Note: the PDK is modified. The flow below ran on IHP SG13G2 with a modified .lib file, in which the cells' delays, pin capacitances and power were randomly rescaled. The results are therefore not those of the original IHP SG13G2. The other PDK files (.lef, .gds, wire RC) are unchanged.

**src/rtl/ones_frame_accum.sv**
```systemverilog
// ones_frame_accum: sums FRAME_LEN 3-bit ones counts into one frame total and
// presents it with majority/saturation flags over a valid/ready handshake.
// Optional feature macro: ONES_ACCUM_PEAK_EN adds out_peak, the largest count
// accepted in the frame.
module ones_frame_accum #(
    parameter int FRAME_LEN = 8,
    parameter int SUM_W     = 6
) (
    input  logic             clk,
    input  logic             rst,
    input  logic             clear,
    input  logic             in_valid,
    input  logic [2:0]       in_cnt,
    output logic             in_ready,
    output logic             out_valid,
    input  logic             out_ready,
    output logic [SUM_W-1:0] out_sum,
    output logic             out_maj,
    output logic             out_sat
`ifdef ONES_ACCUM_PEAK_EN
    ,
    output logic [2:0]       out_peak
`endif
);

    // Accumulator sized for the largest possible frame total, so it never wraps.
    localparam int          ACC_W   = $clog2(7 * FRAME_LEN + 1);
    localparam logic [7:0]  LAST    = 8'(FRAME_LEN - 1);
    localparam logic [31:0] SAT_MAX = 32'((64'd1 << SUM_W) - 64'd1);
    localparam logic [31:0] MAJ_THR = 32'(7 * FRAME_LEN);

    typedef enum logic {
        ACCUM = 1'b0,
        HOLD  = 1'b1
    } state_t;

    state_t           state_q, state_d;
    logic [7:0]       cnt_q, cnt_d;
    logic [ACC_W-1:0] acc_q, acc_d;
    logic [SUM_W-1:0] sum_q, sum_d;
    logic             maj_q, maj_d;
    logic             sat_q, sat_d;

    logic        accept;
    logic        last_accept;
    logic [31:0] total;
    logic        total_sat;

    assign accept      = in_valid && (state_q == ACCUM);
    assign last_accept = accept && (cnt_q == LAST);
    // Frame total including the word being accepted this cycle.
    assign total       = 32'(acc_q) + 32'(in_cnt);
    assign total_sat   = (total > SAT_MAX);

    assign in_ready  = (state_q == ACCUM);
    assign out_valid = (state_q == HOLD);
    assign out_sum   = sum_q;
    assign out_maj   = maj_q;
    assign out_sat   = sat_q;

    // State and result registers; reset returns to an empty frame with cleared outputs.
    always_ff @(posedge clk or posedge rst) begin
        if (rst) begin
            state_q <= ACCUM;
            cnt_q   <= '0;
            acc_q   <= '0;
            sum_q   <= '0;
            maj_q   <= 1'b0;
            sat_q   <= 1'b0;
        end else begin
            state_q <= state_d;
            cnt_q   <= cnt_d;
            acc_q   <= acc_d;
            sum_q   <= sum_d;
            maj_q   <= maj_d;
            sat_q   <= sat_d;
        end
    end

    // Next-state logic: clear overrides everything, then accumulate or wait for handshake.
    always_comb begin
        state_d = state_q;
        cnt_d   = cnt_q;
        acc_d   = acc_q;
        sum_d   = sum_q;
        maj_d   = maj_q;
        sat_d   = sat_q;
        if (clear) begin
            state_d = ACCUM;
            cnt_d   = '0;
            acc_d   = '0;
            sum_d   = '0;
            maj_d   = 1'b0;
            sat_d   = 1'b0;
        end else begin
            case (state_q)
                ACCUM: begin
                    if (last_accept) begin
                        sum_d   = total_sat ? SUM_W'(SAT_MAX) : total[SUM_W-1:0];
                        maj_d   = ({total[30:0], 1'b0} > MAJ_THR);
                        sat_d   = total_sat;
                        cnt_d   = '0;
                        acc_d   = '0;
                        state_d = HOLD;
                    end else if (accept) begin
                        acc_d = acc_q + ACC_W'(in_cnt);
                        cnt_d = cnt_q + 8'd1;
                    end
                end
                HOLD: begin
                    if (out_ready) begin
                        state_d = ACCUM;
                    end
                end
                default: state_d = ACCUM;
            endcase
        end
    end

`ifdef ONES_ACCUM_PEAK_EN
    logic [2:0] peak_q, peak_d;
    logic [2:0] opeak_q, opeak_d;
    logic [2:0] peak_new;

    assign peak_new = (in_cnt > peak_q) ? in_cnt : peak_q;
    assign out_peak = opeak_q;

    // Running peak and its published copy.
    always_ff @(posedge clk or posedge rst) begin
        if (rst) begin
            peak_q  <= '0;
            opeak_q <= '0;
        end else begin
            peak_q  <= peak_d;
            opeak_q <= opeak_d;
        end
    end

    // Peak tracks accepted words; it is published with the sum and restarts each frame.
    always_comb begin
        peak_d  = peak_q;
        opeak_d = opeak_q;
        if (clear) begin
            peak_d  = '0;
            opeak_d = '0;
        end else if (last_accept) begin
            opeak_d = peak_new;
            peak_d  = '0;
        end else if (accept) begin
            peak_d = peak_new;
        end
    end
`endif

endmodule
```
**config.mk**
```make
export PLATFORM = ihp-sg13g2
export DESIGN_NAME = ones_frame_accum
export DESIGN_NICKNAME = d
export VERILOG_FILES = /design/src/rtl/ones_frame_accum.sv
export SDC_FILE = /design/constraint.sdc
export NUM_CORES = 1
export LEC_CHECK = 0
export BUFFER_PORTS_ARGS = -buffer_cell sg13g2_buf_2
export CORE_MARGIN = 20
export CORE_UTILIZATION = 57
export CTS_BUF_LIST = sg13g2_buf_16
export DETAILED_ROUTE_END_ITERATION = 6
export LIB_FILES = /design/modified/sg13g2_stdcell_typ_1p20V_25C.lib
export PLACE_DENSITY_LB_ADDON = 0.05
export SLEW_MARGIN = 30
export SYNTH_ARGS = -nofsm -noshare
export SYNTH_HDL_FRONTEND = slang
export SYNTH_SLANG_ARGS = --single-unit
```
**constraint.sdc**
```tcl
create_clock -name clk -period 1.4 [get_ports clk]
set_input_delay 0.07 -clock clk [delete_from_list [all_inputs] [get_ports clk]]
set_output_delay 0.07 -clock clk [all_outputs]
set_load 0.01 [all_outputs]
```
**ihp-sg13g2_excerpts/config.mk**
```make
# From ihp-sg13g2/config.mk (excerpt)
# A value set with ?= is a default, which the design's own settings replace.
export DONT_USE_CELLS += \
sg13g2_lgcp_1 \
sg13g2_sighold \
sg13g2_slgcp_1 \
sg13g2_dfrbp_2
export IO_PLACER_V ?= Metal2
export IO_PLACER_H ?= Metal3
export MIN_ROUTING_LAYER    ?= Metal2
export MAX_ROUTING_LAYER    ?= Metal5
```
**ihp-sg13g2_excerpts/tech.lef**
```lef
# From ihp-sg13g2/lef/sg13g2_tech.lef (excerpt)
LAYER Metal1
  TYPE ROUTING ;
  DIRECTION HORIZONTAL ;
  PITCH 0.42 ;
  WIDTH 0.16 ;
END Metal1
LAYER Metal2
  TYPE ROUTING ;
  DIRECTION VERTICAL ;
  PITCH 0.48 ;
  WIDTH 0.20 ;
END Metal2
LAYER Metal3
  TYPE ROUTING ;
  DIRECTION HORIZONTAL ;
  PITCH 0.42 ;
  WIDTH 0.20 ;
END Metal3
LAYER Metal4
  TYPE ROUTING ;
  DIRECTION VERTICAL ;
  PITCH 0.48 ;
  WIDTH 0.20 ;
END Metal4
LAYER Metal5
  TYPE ROUTING ;
  DIRECTION HORIZONTAL ;
  PITCH 0.42 ;
  WIDTH 0.20 ;
END Metal5
# From ihp-sg13g2/lef/sg13g2_stdcell.lef (excerpt)
SITE CoreSite
  CLASS CORE ;
  SIZE 0.48 BY 3.78 ;
END CoreSite
```
**ihp-sg13g2_excerpts/setRC.tcl**
```tcl
# From ihp-sg13g2/setRC.tcl (excerpt)
# kohm/um and pF/um, for estimates until the routed wires are extracted.
set_layer_rc -layer Metal2 -resistance 2.53519E-03 -capacitance 1.69121E-04
set_layer_rc -layer Metal3 -resistance 1.54329E-03 -capacitance 1.82832E-04
set_layer_rc -layer Metal4 -resistance 6.31424E-04 -capacitance 1.66454E-04
set_layer_rc -layer Metal5 -resistance 6.84051E-04 -capacitance 8.57431E-05
set_wire_rc -signal -resistance 2.07259E-03 -capacitance 1.73072E-04
set_wire_rc -clock -resistance 2.48603E-03 -capacitance 1.44812E-04
```
**ihp-sg13g2_excerpts/modified/cells.lib**
```liberty
/* modified .lib: these are not the original PDK's values */
/* An excerpt, not the whole library; the values are the modified ones that the flow read. Cells:
   for some kinds of gate, the type with the most instances after synthesis of run 1. It also covers
   part of the worst setup path after synthesis of run 1. Some of that path's arcs have their delay
   table, with only the index points near the path's slews and loads. Where several tables fit an
   arc's edges, the slowest sets its delay; tables that set no delay on this path are left out.
   Further tables are examples, with their first few index points only. Other cells, attributes and
   tables are omitted. */
/* /design/modified/sg13g2_stdcell_typ_1p20V_25C.lib (modified) */
library (sg13g2_stdcell_typ_1p20V_25C) {
  delay_model : table_lookup;
  capacitive_load_unit (1,pf);
  leakage_power_unit : "1pW";
  time_unit : "1ns";
  voltage_unit : "1V";
  nom_voltage : 1.2;
  power_lut_template (POWER_7x7ds1) {
    variable_1 : input_transition_time;
    variable_2 : total_output_net_capacitance;
  }
  lu_table_template (TIMING_DELAY_7x7ds1) {
    variable_1 : input_net_transition;
    variable_2 : total_output_net_capacitance;
  }
  power_lut_template (passive_POWER_7x1ds1) {
    variable_1 : input_transition_time;
  }
  cell (sg13g2_a21o_1) {
    area : 12.7008;
    pin (X) {
      direction : "output";
      function : "((A1*A2)+B1)";
      timing () {
        related_pin : "B1";
        timing_sense : positive_unate;
        timing_type : combinational;
        when : "(A1 * !A2)";
        cell_rise (TIMING_DELAY_7x7ds1) {
          index_1 ("0.0186, 0.0966");
          index_2 ("0.001, 0.0234");
          values ( \
            "0.0703489, 0.158512", \
            "0.115642, 0.20588" \
          );
        }
      }
    }
    pin (A1) {
      direction : "input";
      capacitance : 0.00271758;
    }
    pin (A2) {
      direction : "input";
      capacitance : 0.00280734;
    }
    pin (B1) {
      direction : "input";
      capacitance : 0.00263163;
    }
  }
  cell (sg13g2_a21oi_1) {
    area : 9.072;
    cell_leakage_power : 89.2921;
    pin (Y) {
      direction : "output";
      function : "!((A1*A2)+B1)";
    }
    pin (A1) {
      direction : "input";
      capacitance : 0.00301392;
    }
    pin (A2) {
      direction : "input";
      capacitance : 0.00304949;
    }
    pin (B1) {
      direction : "input";
      capacitance : 0.00287829;
    }
  }
  cell (sg13g2_and3_1) {
    area : 12.7008;
    cell_leakage_power : 90.9304;
    pin (X) {
      direction : "output";
      function : "(A*B*C)";
      timing () {
        related_pin : "A";
        timing_sense : positive_unate;
        timing_type : combinational;
        cell_rise (TIMING_DELAY_7x7ds1) {
          index_1 ("0.0186, 0.0966");
          index_2 ("0.001, 0.0234");
          values ( \
            "0.0647283, 0.119166", \
            "0.087624, 0.142429" \
          );
        }
      }
    }
    pin (A) {
      direction : "input";
      capacitance : 0.00248501;
    }
    pin (B) {
      direction : "input";
      capacitance : 0.00246412;
    }
    pin (C) {
      direction : "input";
      capacitance : 0.00247203;
    }
  }
  cell (sg13g2_buf_4) {
    area : 14.5152;
    cell_leakage_power : 226.027;
    pin (X) {
      direction : "output";
      function : "A";
      timing () {
        related_pin : "A";
        timing_sense : positive_unate;
        timing_type : combinational;
        cell_rise (TIMING_DELAY_7x7ds1) {
          index_1 ("0.0186, 0.0966");
          index_2 ("0.001, 0.0936, 0.156");
          values ( \
            "0.0581074, 0.120107, 0.156205", \
            "0.0923008, 0.15527, 0.191181" \
          );
        }
      }
    }
    pin (A) {
      direction : "input";
      capacitance : 0.00325789;
    }
  }
  cell (sg13g2_dfrbpq_1) {
    area : 48.9888;
    cell_leakage_power : 490.095;
    pin (Q) {
      direction : "output";
      function : "IQ";
      timing () {
        related_pin : "CLK";
        timing_sense : non_unate;
        timing_type : rising_edge;
        cell_fall (TIMING_DELAY_7x7ds1) {
          index_1 ("0.0186, 0.0966");
          index_2 ("0.001, 0.0234");
          values ( \
            "0.137314, 0.186115", \
            "0.170786, 0.219699" \
          );
        }
      }
    }
    pin (CLK) {
      direction : "input";
      capacitance : 0.00218805;
      internal_power () {
        rise_power (passive_POWER_7x1ds1) {
          index_1 ("0.0186, 0.0966");
          values ( \
            "0.0128143, 0.0123662" \
          );
        }
      }
    }
    pin (D) {
      direction : "input";
      capacitance : 0.0011215;
    }
    pin (RESET_B) {
      direction : "input";
      capacitance : 0.00401846;
    }
    ff (IQ,IQN) {
      clear : "RESET_B'";
      clocked_on : "CLK";
      next_state : "D";
    }
  }
  cell (sg13g2_inv_1) {
    area : 5.4432;
    cell_leakage_power : 35.9118;
    pin (Y) {
      direction : "output";
      function : "!(A)";
      timing () {
        related_pin : "A";
        timing_sense : negative_unate;
        timing_type : combinational;
        cell_rise (TIMING_DELAY_7x7ds1) {
          index_1 ("0.0186, 0.0966, 0.174");
          index_2 ("0.001, 0.0234, 0.039");
          values ( \
            "0.0156292, 0.0645216, 0.0973841", \
            "0.0302734, 0.096808, 0.13098", \
            "0.0375891, 0.122383, 0.16054" \
          );
        }
      }
    }
    pin (A) {
      direction : "input";
      capacitance : 0.00246601;
    }
  }
  cell (sg13g2_mux2_1) {
    area : 18.144;
    cell_leakage_power : 140.413;
    pin (X) {
      direction : "output";
      function : "(!S*A0)+(S*A1)";
      timing () {
        related_pin : "A0";
        timing_sense : positive_unate;
        timing_type : combinational;
        cell_rise (TIMING_DELAY_7x7ds1) {
          index_1 ("0.0186, 0.0966");
          index_2 ("0.001, 0.0234, 0.039");
          values ( \
            "0.104979, 0.198819, 0.257803", \
            "0.152169, 0.246451, 0.305563" \
          );
        }
      }
    }
    pin (A0) {
      direction : "input";
      capacitance : 0.00305861;
    }
    pin (A1) {
      direction : "input";
      capacitance : 0.00317307;
    }
    pin (S) {
      direction : "input";
      capacitance : 0.00555534;
    }
  }
  cell (sg13g2_nand2_1) {
    area : 7.2576;
    cell_leakage_power : 69.0588;
    pin (Y) {
      direction : "output";
      function : "!(A*B)";
      internal_power () {
        related_pin : "B";
        rise_power (POWER_7x7ds1) {
          index_1 ("0.0186, 0.0966, 0.174");
          index_2 ("0.001, 0.0234");
          values ( \
            "0.00297313, 0.00319801", \
            "0.00274062, 0.00299052", \
            "0.00291794, 0.00289653" \
          );
        }
      }
    }
    pin (A) {
      direction : "input";
      capacitance : 0.00328996;
    }
    pin (B) {
      direction : "input";
      capacitance : 0.00339506;
    }
  }
  cell (sg13g2_nand2b_2) {
    area : 14.5152;
    pin (Y) {
      direction : "output";
      function : "!(!A_N*B)";
      timing () {
        related_pin : "B";
        timing_sense : negative_unate;
        timing_type : combinational;
        cell_fall (TIMING_DELAY_7x7ds1) {
          index_1 ("0.0966, 0.174, 0.3294");
          index_2 ("0.001, 0.0468");
          values ( \
            "0.0422371, 0.148227", \
            "0.0524118, 0.179442", \
            "0.0662202, 0.228551" \
          );
        }
      }
    }
    pin (A_N) {
      direction : "input";
      capacitance : 0.00250764;
    }
    pin (B) {
      direction : "input";
      capacitance : 0.00640185;
    }
  }
  cell (sg13g2_nor2_1) {
    area : 7.2576;
    cell_leakage_power : 65.5096;
    pin (Y) {
      direction : "output";
      function : "!(A+B)";
    }
    pin (A) {
      direction : "input";
      capacitance : 0.00328393;
    }
    pin (B) {
      direction : "input";
      capacitance : 0.00315258;
    }
  }
  cell (sg13g2_nor3_1) {
    area : 9.072;
    pin (Y) {
      direction : "output";
      function : "!(A+B+C)";
      timing () {
        related_pin : "A";
        timing_sense : negative_unate;
        timing_type : combinational;
        cell_rise (TIMING_DELAY_7x7ds1) {
          index_1 ("0.0186, 0.0966, 0.174, 0.3294");
          index_2 ("0.001, 0.0234");
          values ( \
            "0.0783019, 0.281114", \
            "0.104387, 0.309044", \
            "0.120228, 0.331177", \
            "0.141402, 0.3713" \
          );
        }
      }
    }
    pin (A) {
      direction : "input";
      capacitance : 0.00325186;
    }
    pin (B) {
      direction : "input";
      capacitance : 0.00326404;
    }
    pin (C) {
      direction : "input";
      capacitance : 0.00313066;
    }
  }
  cell (sg13g2_nor4_2) {
    area : 21.7728;
    pin (Y) {
      direction : "output";
      function : "!(A+B+C+D)";
      timing () {
        related_pin : "D";
        timing_sense : negative_unate;
        timing_type : combinational;
        cell_rise (TIMING_DELAY_7x7ds1) {
          index_1 ("0.0186, 0.0966");
          index_2 ("0.001, 0.0468");
          values ( \
            "0.0635112, 0.346712", \
            "0.0882679, 0.372842" \
          );
        }
      }
    }
    pin (A) {
      direction : "input";
      capacitance : 0.00621959;
    }
    pin (B) {
      direction : "input";
      capacitance : 0.00617453;
    }
    pin (C) {
      direction : "input";
      capacitance : 0.00612582;
    }
    pin (D) {
      direction : "input";
      capacitance : 0.00597669;
    }
  }
  cell (sg13g2_o21ai_1) {
    area : 9.072;
    cell_leakage_power : 68.3856;
    pin (Y) {
      direction : "output";
      function : "!((A1+A2)*B1)";
      timing () {
        related_pin : "A1";
        timing_sense : negative_unate;
        timing_type : combinational;
        cell_rise (TIMING_DELAY_7x7ds1) {
          index_1 ("0.0186, 0.0966");
          index_2 ("0.001, 0.0234");
          values ( \
            "0.0494627, 0.165484", \
            "0.0705577, 0.189464" \
          );
        }
      }
      internal_power () {
        related_pin : "B1";
        rise_power (POWER_7x7ds1) {
          index_1 ("0.0186, 0.0966, 0.174");
          index_2 ("0.001, 0.0234, 0.039");
          values ( \
            "0.00210589, 0.0027445, 0.00273502", \
            "0.00191518, 0.002451, 0.00249946", \
            "0.00209956, 0.00227113, 0.00244068" \
          );
        }
      }
    }
    pin (A1) {
      direction : "input";
      capacitance : 0.00266352;
    }
    pin (A2) {
      direction : "input";
      capacitance : 0.00263907;
    }
    pin (B1) {
      direction : "input";
      capacitance : 0.00253561;
    }
  }
  cell (sg13g2_or2_1) {
    area : 9.072;
    cell_leakage_power : 95.3628;
    pin (X) {
      direction : "output";
      function : "(A+B)";
    }
    pin (A) {
      direction : "input";
      capacitance : 0.00229594;
    }
    pin (B) {
      direction : "input";
      capacitance : 0.00213632;
    }
  }
  cell (sg13g2_or4_1) {
    area : 14.5152;
    pin (X) {
      direction : "output";
      function : "(A+B+C+D)";
      timing () {
        related_pin : "A";
        timing_sense : positive_unate;
        timing_type : combinational;
        cell_fall (TIMING_DELAY_7x7ds1) {
          index_1 ("0.0186, 0.0966, 0.174");
          index_2 ("0.001, 0.0234");
          values ( \
            "0.231043, 0.338882", \
            "0.263512, 0.371325", \
            "0.286935, 0.395524" \
          );
        }
      }
    }
    pin (A) {
      direction : "input";
      capacitance : 0.0024067;
    }
    pin (B) {
      direction : "input";
      capacitance : 0.00232235;
    }
    pin (C) {
      direction : "input";
      capacitance : 0.00229188;
    }
    pin (D) {
      direction : "input";
      capacitance : 0.00221553;
    }
  }
  cell (sg13g2_xnor2_1) {
    area : 14.5152;
    cell_leakage_power : 220.087;
    pin (Y) {
      direction : "output";
      function : "!(A^B)";
      timing () {
        related_pin : "A";
        timing_sense : non_unate;
        timing_type : combinational;
        cell_rise (TIMING_DELAY_7x7ds1) {
          index_1 ("0.0186, 0.0966");
          index_2 ("0.001, 0.0234");
          values ( \
            "0.055484, 0.190143", \
            "0.0835766, 0.222955" \
          );
        }
      }
    }
    pin (A) {
      direction : "input";
      capacitance : 0.00449743;
    }
    pin (B) {
      direction : "input";
      capacitance : 0.00407065;
    }
  }
}
```
# results with the modified .lib
# Use of the excerpt's cells after synthesis of run 1
[synth_cell_usage] lib_cell="dfrbpq_1" n=23 area_um2=1126.7
[synth_cell_usage] lib_cell="o21ai_1" n=19 area_um2=172.4
[synth_cell_usage] lib_cell="nand2_1" n=17 area_um2=123.4
[synth_cell_usage] lib_cell="nor2_1" n=15 area_um2=108.9
[synth_cell_usage] lib_cell="a21oi_1" n=8 area_um2=72.6
[synth_cell_usage] lib_cell="inv_1" n=8 area_um2=43.5
[synth_cell_usage] lib_cell="xnor2_1" n=6 area_um2=87.1
[synth_cell_usage] lib_cell="nor3_1" n=4 area_um2=36.3
[synth_cell_usage] lib_cell="mux2_1" n=2 area_um2=36.3
[synth_cell_usage] lib_cell="buf_4" n=2 area_um2=29.0
[synth_cell_usage] lib_cell="a21o_1" n=2 area_um2=25.4
[synth_cell_usage] lib_cell="or2_1" n=2 area_um2=18.1
[synth_cell_usage] lib_cell="nor4_2" n=1 area_um2=21.8
[synth_cell_usage] lib_cell="nand2b_2" n=1 area_um2=14.5
[synth_cell_usage] lib_cell="or4_1" n=1 area_um2=14.5
[synth_cell_usage] lib_cell="and3_1" n=1 area_um2=12.7
[synth_cell_usage] lib_cell="other types (13)" n=34 area_um2=371.9
[synth_cell_usage] lib_cell="all cells" n=146 area_um2=2315.1

# Worst setup path after synthesis of run 1, arc by arc
# Ideal clock, no wire load.
[synth_path_start] path_kind="reg-to-reg" launch_clk_at_ns=0.0000
[synth_path_arcs] lib_cell="dfrbpq_1" arc="CLK -> Q" edge_in_out="rise -> fall" input_transition_ns=0.0000 output_load_pF=0.0102 cell_delay_ns=0.1493
[synth_path_arcs] lib_cell="or4_1" arc="A -> X" edge_in_out="fall -> fall" input_transition_ns=0.0363 output_load_pF=0.0058 cell_delay_ns=0.2614
[synth_path_arcs] lib_cell="nor4_2" arc="D -> Y" edge_in_out="fall -> rise" input_transition_ns=0.0632 output_load_pF=0.0221 cell_delay_ns=0.2084
[synth_path_arcs] lib_cell="nand2b_2" arc="B -> Y" edge_in_out="rise -> fall" input_transition_ns=0.2528 output_load_pF=0.0238 cell_delay_ns=0.1316
[synth_path_arcs] lib_cell="nor3_1" arc="A -> Y" edge_in_out="fall -> rise" input_transition_ns=0.1037 output_load_pF=0.0027 cell_delay_ns=0.1214
[synth_path_arcs] lib_cell="a21o_1" arc="B1 -> X" edge_in_out="rise -> rise" input_transition_ns=0.0842 output_load_pF=0.0011 cell_delay_ns=0.1089
[synth_path_end] arrival_ns=0.9810 required_ns=1.2937 slack_ns=0.3127

# results with the modified .lib
==> results of run 1 <==
sequential cells by signal, summed over array words and instances, names as in the netlist:
name and cells:
cnt_q 8, acc_q 6, out_sum 6, out_maj 1, out_sat 1, out_valid 1
metal layers:
metal   routed length [um]  up-vias  global-route usage (%)
Metal5                   0        -                       0
Metal4                  52        0                       0
Metal3                1870       16                    9.16
Metal2                2030      518                    14.1
Metal1                   -      576                       -
logic make-up after synthesis:
group / Yosys count
AOI/OAI and AO/OA: 32
xor gates and xnor gates: 12
buffers and inverters: 12
DFF: 23
muxes: 2
and+or+nand+nor: 65
report_power, final:
part	switching, mW	internal [mW]
sequential	0.0108	1.06
clock	0.168	0.564
combinational	0.0616	0.0508
path summary, 6_finish.rpt:
path	startpoint	slack, ns	end
max	acc_q[1]	0.16	out_sum[4]
min	out_ready	0.08	out_valid
max reg2reg	acc_q[1]	0.16	out_sum[4]
min reg2reg	out_sum[3]	0.24	out_sum[3]
max in group asynchronous	rst	0.90	out_sum[3]
min in group asynchronous	rst	0.20	cnt_q[4]
per-stage QoR:
| stage | hold WS, ns | utilization (%) | total power [mW] | instances |
|---|---|---|---|---|
| 5_1_grt | 0.0865 | 70.7 | 1.95 | 172 |
| 6_report | 0.0820 | 70.7 | 1.91 | 172 |
| 3_5_place_dp | 0.190 | 64.6 | 1.18 | 166 |
| 4_1_cts | 0.0776 | 70.7 | 1.92 | 172 |
| 3_3_place_gp | 0.181 | 64.6 | 1.18 | 166 |
| 2_1_floorplan | 0.133 | - | 1.16 | 146 |
layout make-up:
cell class	count	area, sq um	area share [%]
inverter	8	43.5	1.61
sequential	23	1130	41.6
timing repair buffer	24	205	7.57
multi-input combinational	111	1100	40.7
clock inverter	1	5.44	0.201
clock buffer	5	227	8.37
layout by cell type, fill, tap and decap left out:
master     n
nand2b_1   4
dfrbpq_1  23
nand2b_2   1
a22oi_1    2
or4_1      1
xnor2_1    6
xor2_1     6
inv_1      9
and3_1     1
nor3_2     1
a21oi_1    8
nor2b_1    2
nor2_1    15
nor3_1     4
nor4_1     2
mux2_1     2
nand3b_1   1
buf_16     5
o21ai_1   19
nand2_1   17
nor4_2     1
nand3_1    8
a221oi_1   1
nand4_1    3
buf_1      7
nor2_2     1
a21o_1     2
or2_1      2
buf_2     17
or3_1      1
==> impl_metrics.json, run 1 <==
{
  "drc": 0,
  "synth.most_common_cell": "dfrbpq_1",
  "synth_top_area_share_pct": 48.7,
  "start_util_pct": 60.4,
  "synth_comb_area_leader": "simple AND/OR/NAND/NOR gates",
  "synth_cell_types": 29,
  "hold_depth": 2,
  "crit_cells": 5,
  "antenna_found_initial": 0,
  "max_stage_delay_ns": 0.24,
  "fin_tns_setup_ns": 0,
  "cp_max_fo": 7,
  "die_w_um": 104,
  "tightestPinTransition_ns": 0.282,
  "path_class": "flop to flop",
  "drv_fanout": 0,
  "synth_cells": 146,
  "grt_max_degree": 9,
  "ys.flop_type": "dfrbpq_1",
  "synth_mux_area_share_pct": 1.57,
  "vias_per_cell": 6.45,
  "cp-end-kind": "flop",
  "drive_gt1_share_pct": 15.1,
  "yosysSeqAreaShare_pct": 48.7,
  "setup_ws_ns": 0.164,
  "ctsHoldBuffers": 0,
  "status": "finished, final reports clean",
  "cellPowerDensity_nw_per_um2": 706,
  "finish.instance_area_sq_um": 2710,
  "clk_latency_ns": 0.10,
  "fin_crit_ns": 1.24,
  "cp_data_required_time_ns": 1.39,
  "cts_setup_buffers": 0,
  "synth_xor_area_share_pct": 7.52,
  "fin_skew_ns": 0.00177,
  "numCtsBuffers": 5,
  "reg2regPathDepth": 5,
  "cts_root_buffer": "buf_16",
  "clock-sinks": 23,
  "finalNetCount": 181,
  "critPathTopFamily": "compound AO/OA/AOI/OAI gates",
  "synth_area_sq_um": 2320,
  "final_max_slew_viol_count": 0,
  "ir_worst_vdd_uv": 6380,
  "syn_nets": 154,
  "synth_seq_cells": 23,
  "path_common_cell": "o21ai_1",
  "maxSlewHeadroom_pct": 88.8,
  "grt_pass1_vias": 1133,
  "max_freq_mhz": 809,
  "synth-simple-area-share_pct": 25.2,
  "grt_use_total_pct": 5.64,
  "overflow": 0,
  "die_y_um": 104,
  "path_buf_inv": 0,
  "cts.repair.resized": 0,
  "dpl.hpwl_um": 3020,
  "io_buffers": 17,
  "hold_class": "primary input to flop",
  "clkTransAtPathRegs_ns": 0.02,
  "synth-compound-area-share_pct": 13.2,
  "yosys_warnings": 1,
  "syn_to_final_growth_pct": 17.0,
  "ys_top_cells_by_count": "dfrbpq_1, o21ai_1, nand2_1",
  "die_area_sq_um": 10800,
  "cp_slowest_cell": "mux2_1",
  "antenna_left": 0,
  "clockBufferDepth": 2,
  "cp.arrival_ns": 1.23,
  "htreeDepth": 2,
  "rsz0062_at_grt": "false",
  "grt_pass1_wl_um": 6680,
  "post_drt_wl_per_cell_um": 22.9,
  "cts_tree": "built",
  "crit_chain": "a22oi_1 -> o21ai_1 -> and3_1 -> mux2_1 -> o21ai_1",
  "num_tap_cells": 0,
  "n_antenna_cell": 0,
  "routabilityCongestion": 0.491,
  "synth_area_leaders": "dfrbpq_1, o21ai_1, nand2_1, nor2_1, xnor2_1",
  "preCtsSetupSlack_ns": 0.193,
  "n_fill_cell": 173,
  "synth_top_area_cell": "dfrbpq_1",
  "post_synth.cell_area_avg_sq_um": 15.9,
  "core_area_sq_um": 3830,
  "postPlaceCellArea_sq_um": 2480,
  "cap_violations": 0,
  "leakage_nw": 72.4,
  "startpoint_type": "flop",
  "post-route-period-util_pct": 88.3,
  "dr_total_vias": 1110,
  "rows": 16,
  "totalWireLength_um": 3940,
  "hold_viol_final": 0,
  "setup_viol": 0,
  "drtIter0Drc": 78,
  "ios": 18,
  "dr.pass1.iters": 4
}
No activity file was read; power rests on OpenSTA's default activity.
==> run 2, diff against run 1 <==
--- a/config.mk
+++ b/config.mk
@@ -5,11 +5,12 @@
 export SDC_FILE = /design/constraint.sdc
 export NUM_CORES = 1
 export LEC_CHECK = 0
-export BUFFER_PORTS_ARGS = -buffer_cell sg13g2_buf_2
-export CORE_MARGIN = 20
-export CORE_UTILIZATION = 57
+export ABC_AREA = 1
+export CORE_AREA = 20 20 83 86
 export CTS_BUF_LIST = sg13g2_buf_16
 export DETAILED_ROUTE_END_ITERATION = 6
+export DIE_AREA = 0 0 103 106
+export DONT_BUFFER_PORTS = 1
 export LIB_FILES = /design/modified/sg13g2_stdcell_typ_1p20V_25C.lib
 export PLACE_DENSITY_LB_ADDON = 0.05
 export SLEW_MARGIN = 30
# results with the modified .lib
==> impl_metrics.json, run 2 <==
{
  "drtIter0Drc": 21,
  "hold_viol_final": 0,
  "max_freq_mhz": 921,
  "final_util_pct": 63.5,
  "dr.pass1.iters": 4,
  "ir_worst_vdd_uv": 4510,
  "dr_total_vias": 925,
  "setup_viol": 0,
  "finish.instance_area_sq_um": 2400,
  "setup_ws_ns": 0.315,
  "synth_cell_types": 20,
  "synth.most_common_cell": "nand2_1",
  "synth_area_leaders": "dfrbpq_1, nand2_1, o21ai_1, inv_1, nand3_1",
  "reg2regPathDepth": 7,
  "clock-sinks": 23,
  "cts_setup_buffers": 0,
  "final_common_cell": "nand2_1",
  "clk_latency_ns": 0.10,
  "drc": 0,
  "yosysSeqAreaShare_pct": 52.6,
  "ys_top_cells_by_count": "nand2_1, inv_1, dfrbpq_1",
  "largest_reg_flops": 8,
  "final_max_slew_viol_count": 0,
  "numCtsBuffers": 5,
  "synth_area_sq_um": 2140,
  "totalWireLength_um": 3390,
  "postPlaceCellArea_sq_um": 2160,
  "rows": 16,
  "ios": 18,
  "ctsHoldBuffers": 0,
  "cellPowerDensity_nw_per_um2": 787,
  "syn_nets": 152,
  "hold_class": "primary input to flop",
  "synth_seq_cells": 23,
  "synth_top_area_cell": "dfrbpq_1",
  "synth_cells": 144,
  "start_util_pct": 56.7,
  "grt_max_degree": 9,
  "core_area_sq_um": 3770,
  "largest-register": "cnt_q",
  "ys.flop_type": "dfrbpq_1",
  "antenna_found_initial": 0,
  "post_drt_wl_per_cell_um": 22.2,
  "die_y_um": 106,
  "status": "finished, final reports clean",
  "clkTransAtPathRegs_ns": 0.02,
  "syn_to_final_growth_pct": 11.9,
  "drive_gt1_share_pct": 11.1,
  "synth_top_area_share_pct": 52.6,
  "vias_per_cell": 6.05,
  "rsz0062_at_grt": "false",
  "dpl.hpwl_um": 2660,
  "grt_use_total_pct": 4.82,
  "num_tap_cells": 0,
  "cts.repair.resized": 0,
  "tightestPinTransition_ns": 0.178,
  "die_area_sq_um": 10900,
  "maxSlewHeadroom_pct": 92.9,
  "grt_pass1_vias": 927,
  "fin_crit_ns": 1.09,
  "preCtsSetupSlack_ns": 0.335,
  "antenna_left": 0,
  "cp_data_required_time_ns": 1.39,
  "htreeDepth": 2,
  "overflow": 0,
  "cts_root_buffer": "buf_16",
  "clockBufferDepth": 2,
  "cts_tree": "built",
  "post_synth.cell_area_avg_sq_um": 14.9,
  "finalNetCount": 162,
  "drv_fanout": 0,
  "yosys_warnings": 1,
  "io_buffers": 0,
  "hold_depth": 1,
  "grt_pass1_wl_um": 5710,
  "path_class": "flop to flop",
  "fin_tns_setup_ns": 0,
  "post-route-period-util_pct": 77.5,
  "startpoint_type": "flop",
  "fin_skew_ns": 0.000787,
  "cap_violations": 0,
  "cp-end-kind": "flop",
  "leakage_nw": 82.0,
  "cp_max_fo": 7,
  "routabilityCongestion": 0.499,
  "cp.arrival_ns": 1.08,
  "n_antenna_cell": 0,
  "layout_common_cells": "nand2_1, inv_1, dfrbpq_1",
  "die_w_um": 103
}
==> run 2: power breakdown <==
part | total, mW | internal [mW] | switching [mW]
clock | 0.733 | 0.564 | 0.169
combinational | 0.0860 | 0.0379 | 0.0480
sequential | 1.07 | 1.06 | 0.00823
total | 1.88 | 1.66 | 0.225
==> run 2: cells by family after synthesis <==
logic type	synth area share, %
and+or+nand+nor	26.4
buffers and inverters	7.88
AOI/OAI and AO/OA	9.75
DFF	52.6
xor gates and xnor gates	3.39
==> run 2: area by class of cell <==
class / count / area [sq um]
fillers: 194 / 1380
flip-flops and latches: 23 / 1130
multi-input cells: 92 / 846
clock buffers: 5 / 227
inverters: 28 / 161
repair buffers: 4 / 29.0
clock inverters: 1 / 5.44
==> run 2: worst paths after layout <==
check / from / end / slack [ns]
min in group asynchronous: rst / cnt_q[6] / 0.13
max reg2reg: out_valid / out_sum[2] / 0.31
max: out_valid / out_sum[2] / 0.31
min reg2reg: acc_q[1] / acc_q[1] / 0.27
max in group asynchronous: rst / out_sum[2] / 0.93
min: out_ready / out_valid / 0.03
==> run 2: routing by layer <==
layer / routed length [um] / track usage, % / vias to the layer above
Metal5: 0 / 0 / -
Metal2: 1880 / 13.5 / 411
Metal3: 1460 / 6.78 / 13
Metal1: - / - / 501
Metal4: 61 / 0 / 0
==> run 2: per-stage QoR <==
stage / cells / power [mW] / hold WS, ns
final: 153 / 1.88 / 0.0330
after global routing: 153 / 1.93 / 0.0368
after CTS: 153 / 1.89 / 0.0240
after detailed placement: 147 / 1.16 / 0.144
after global placement: 147 / 1.15 / 0.139
after floorplan: 144 / 1.14 / 0.133
==> run 2: critical path, stage by stage, from the launching register on <==
cell,delay (ns)
dfrbpq_1,0.20
inv_4,0.04
nand2_2,0.09
nor3_2,0.15
nand3_1,0.17
inv_2,0.08
nand3_1,0.18
nand3_1,0.07
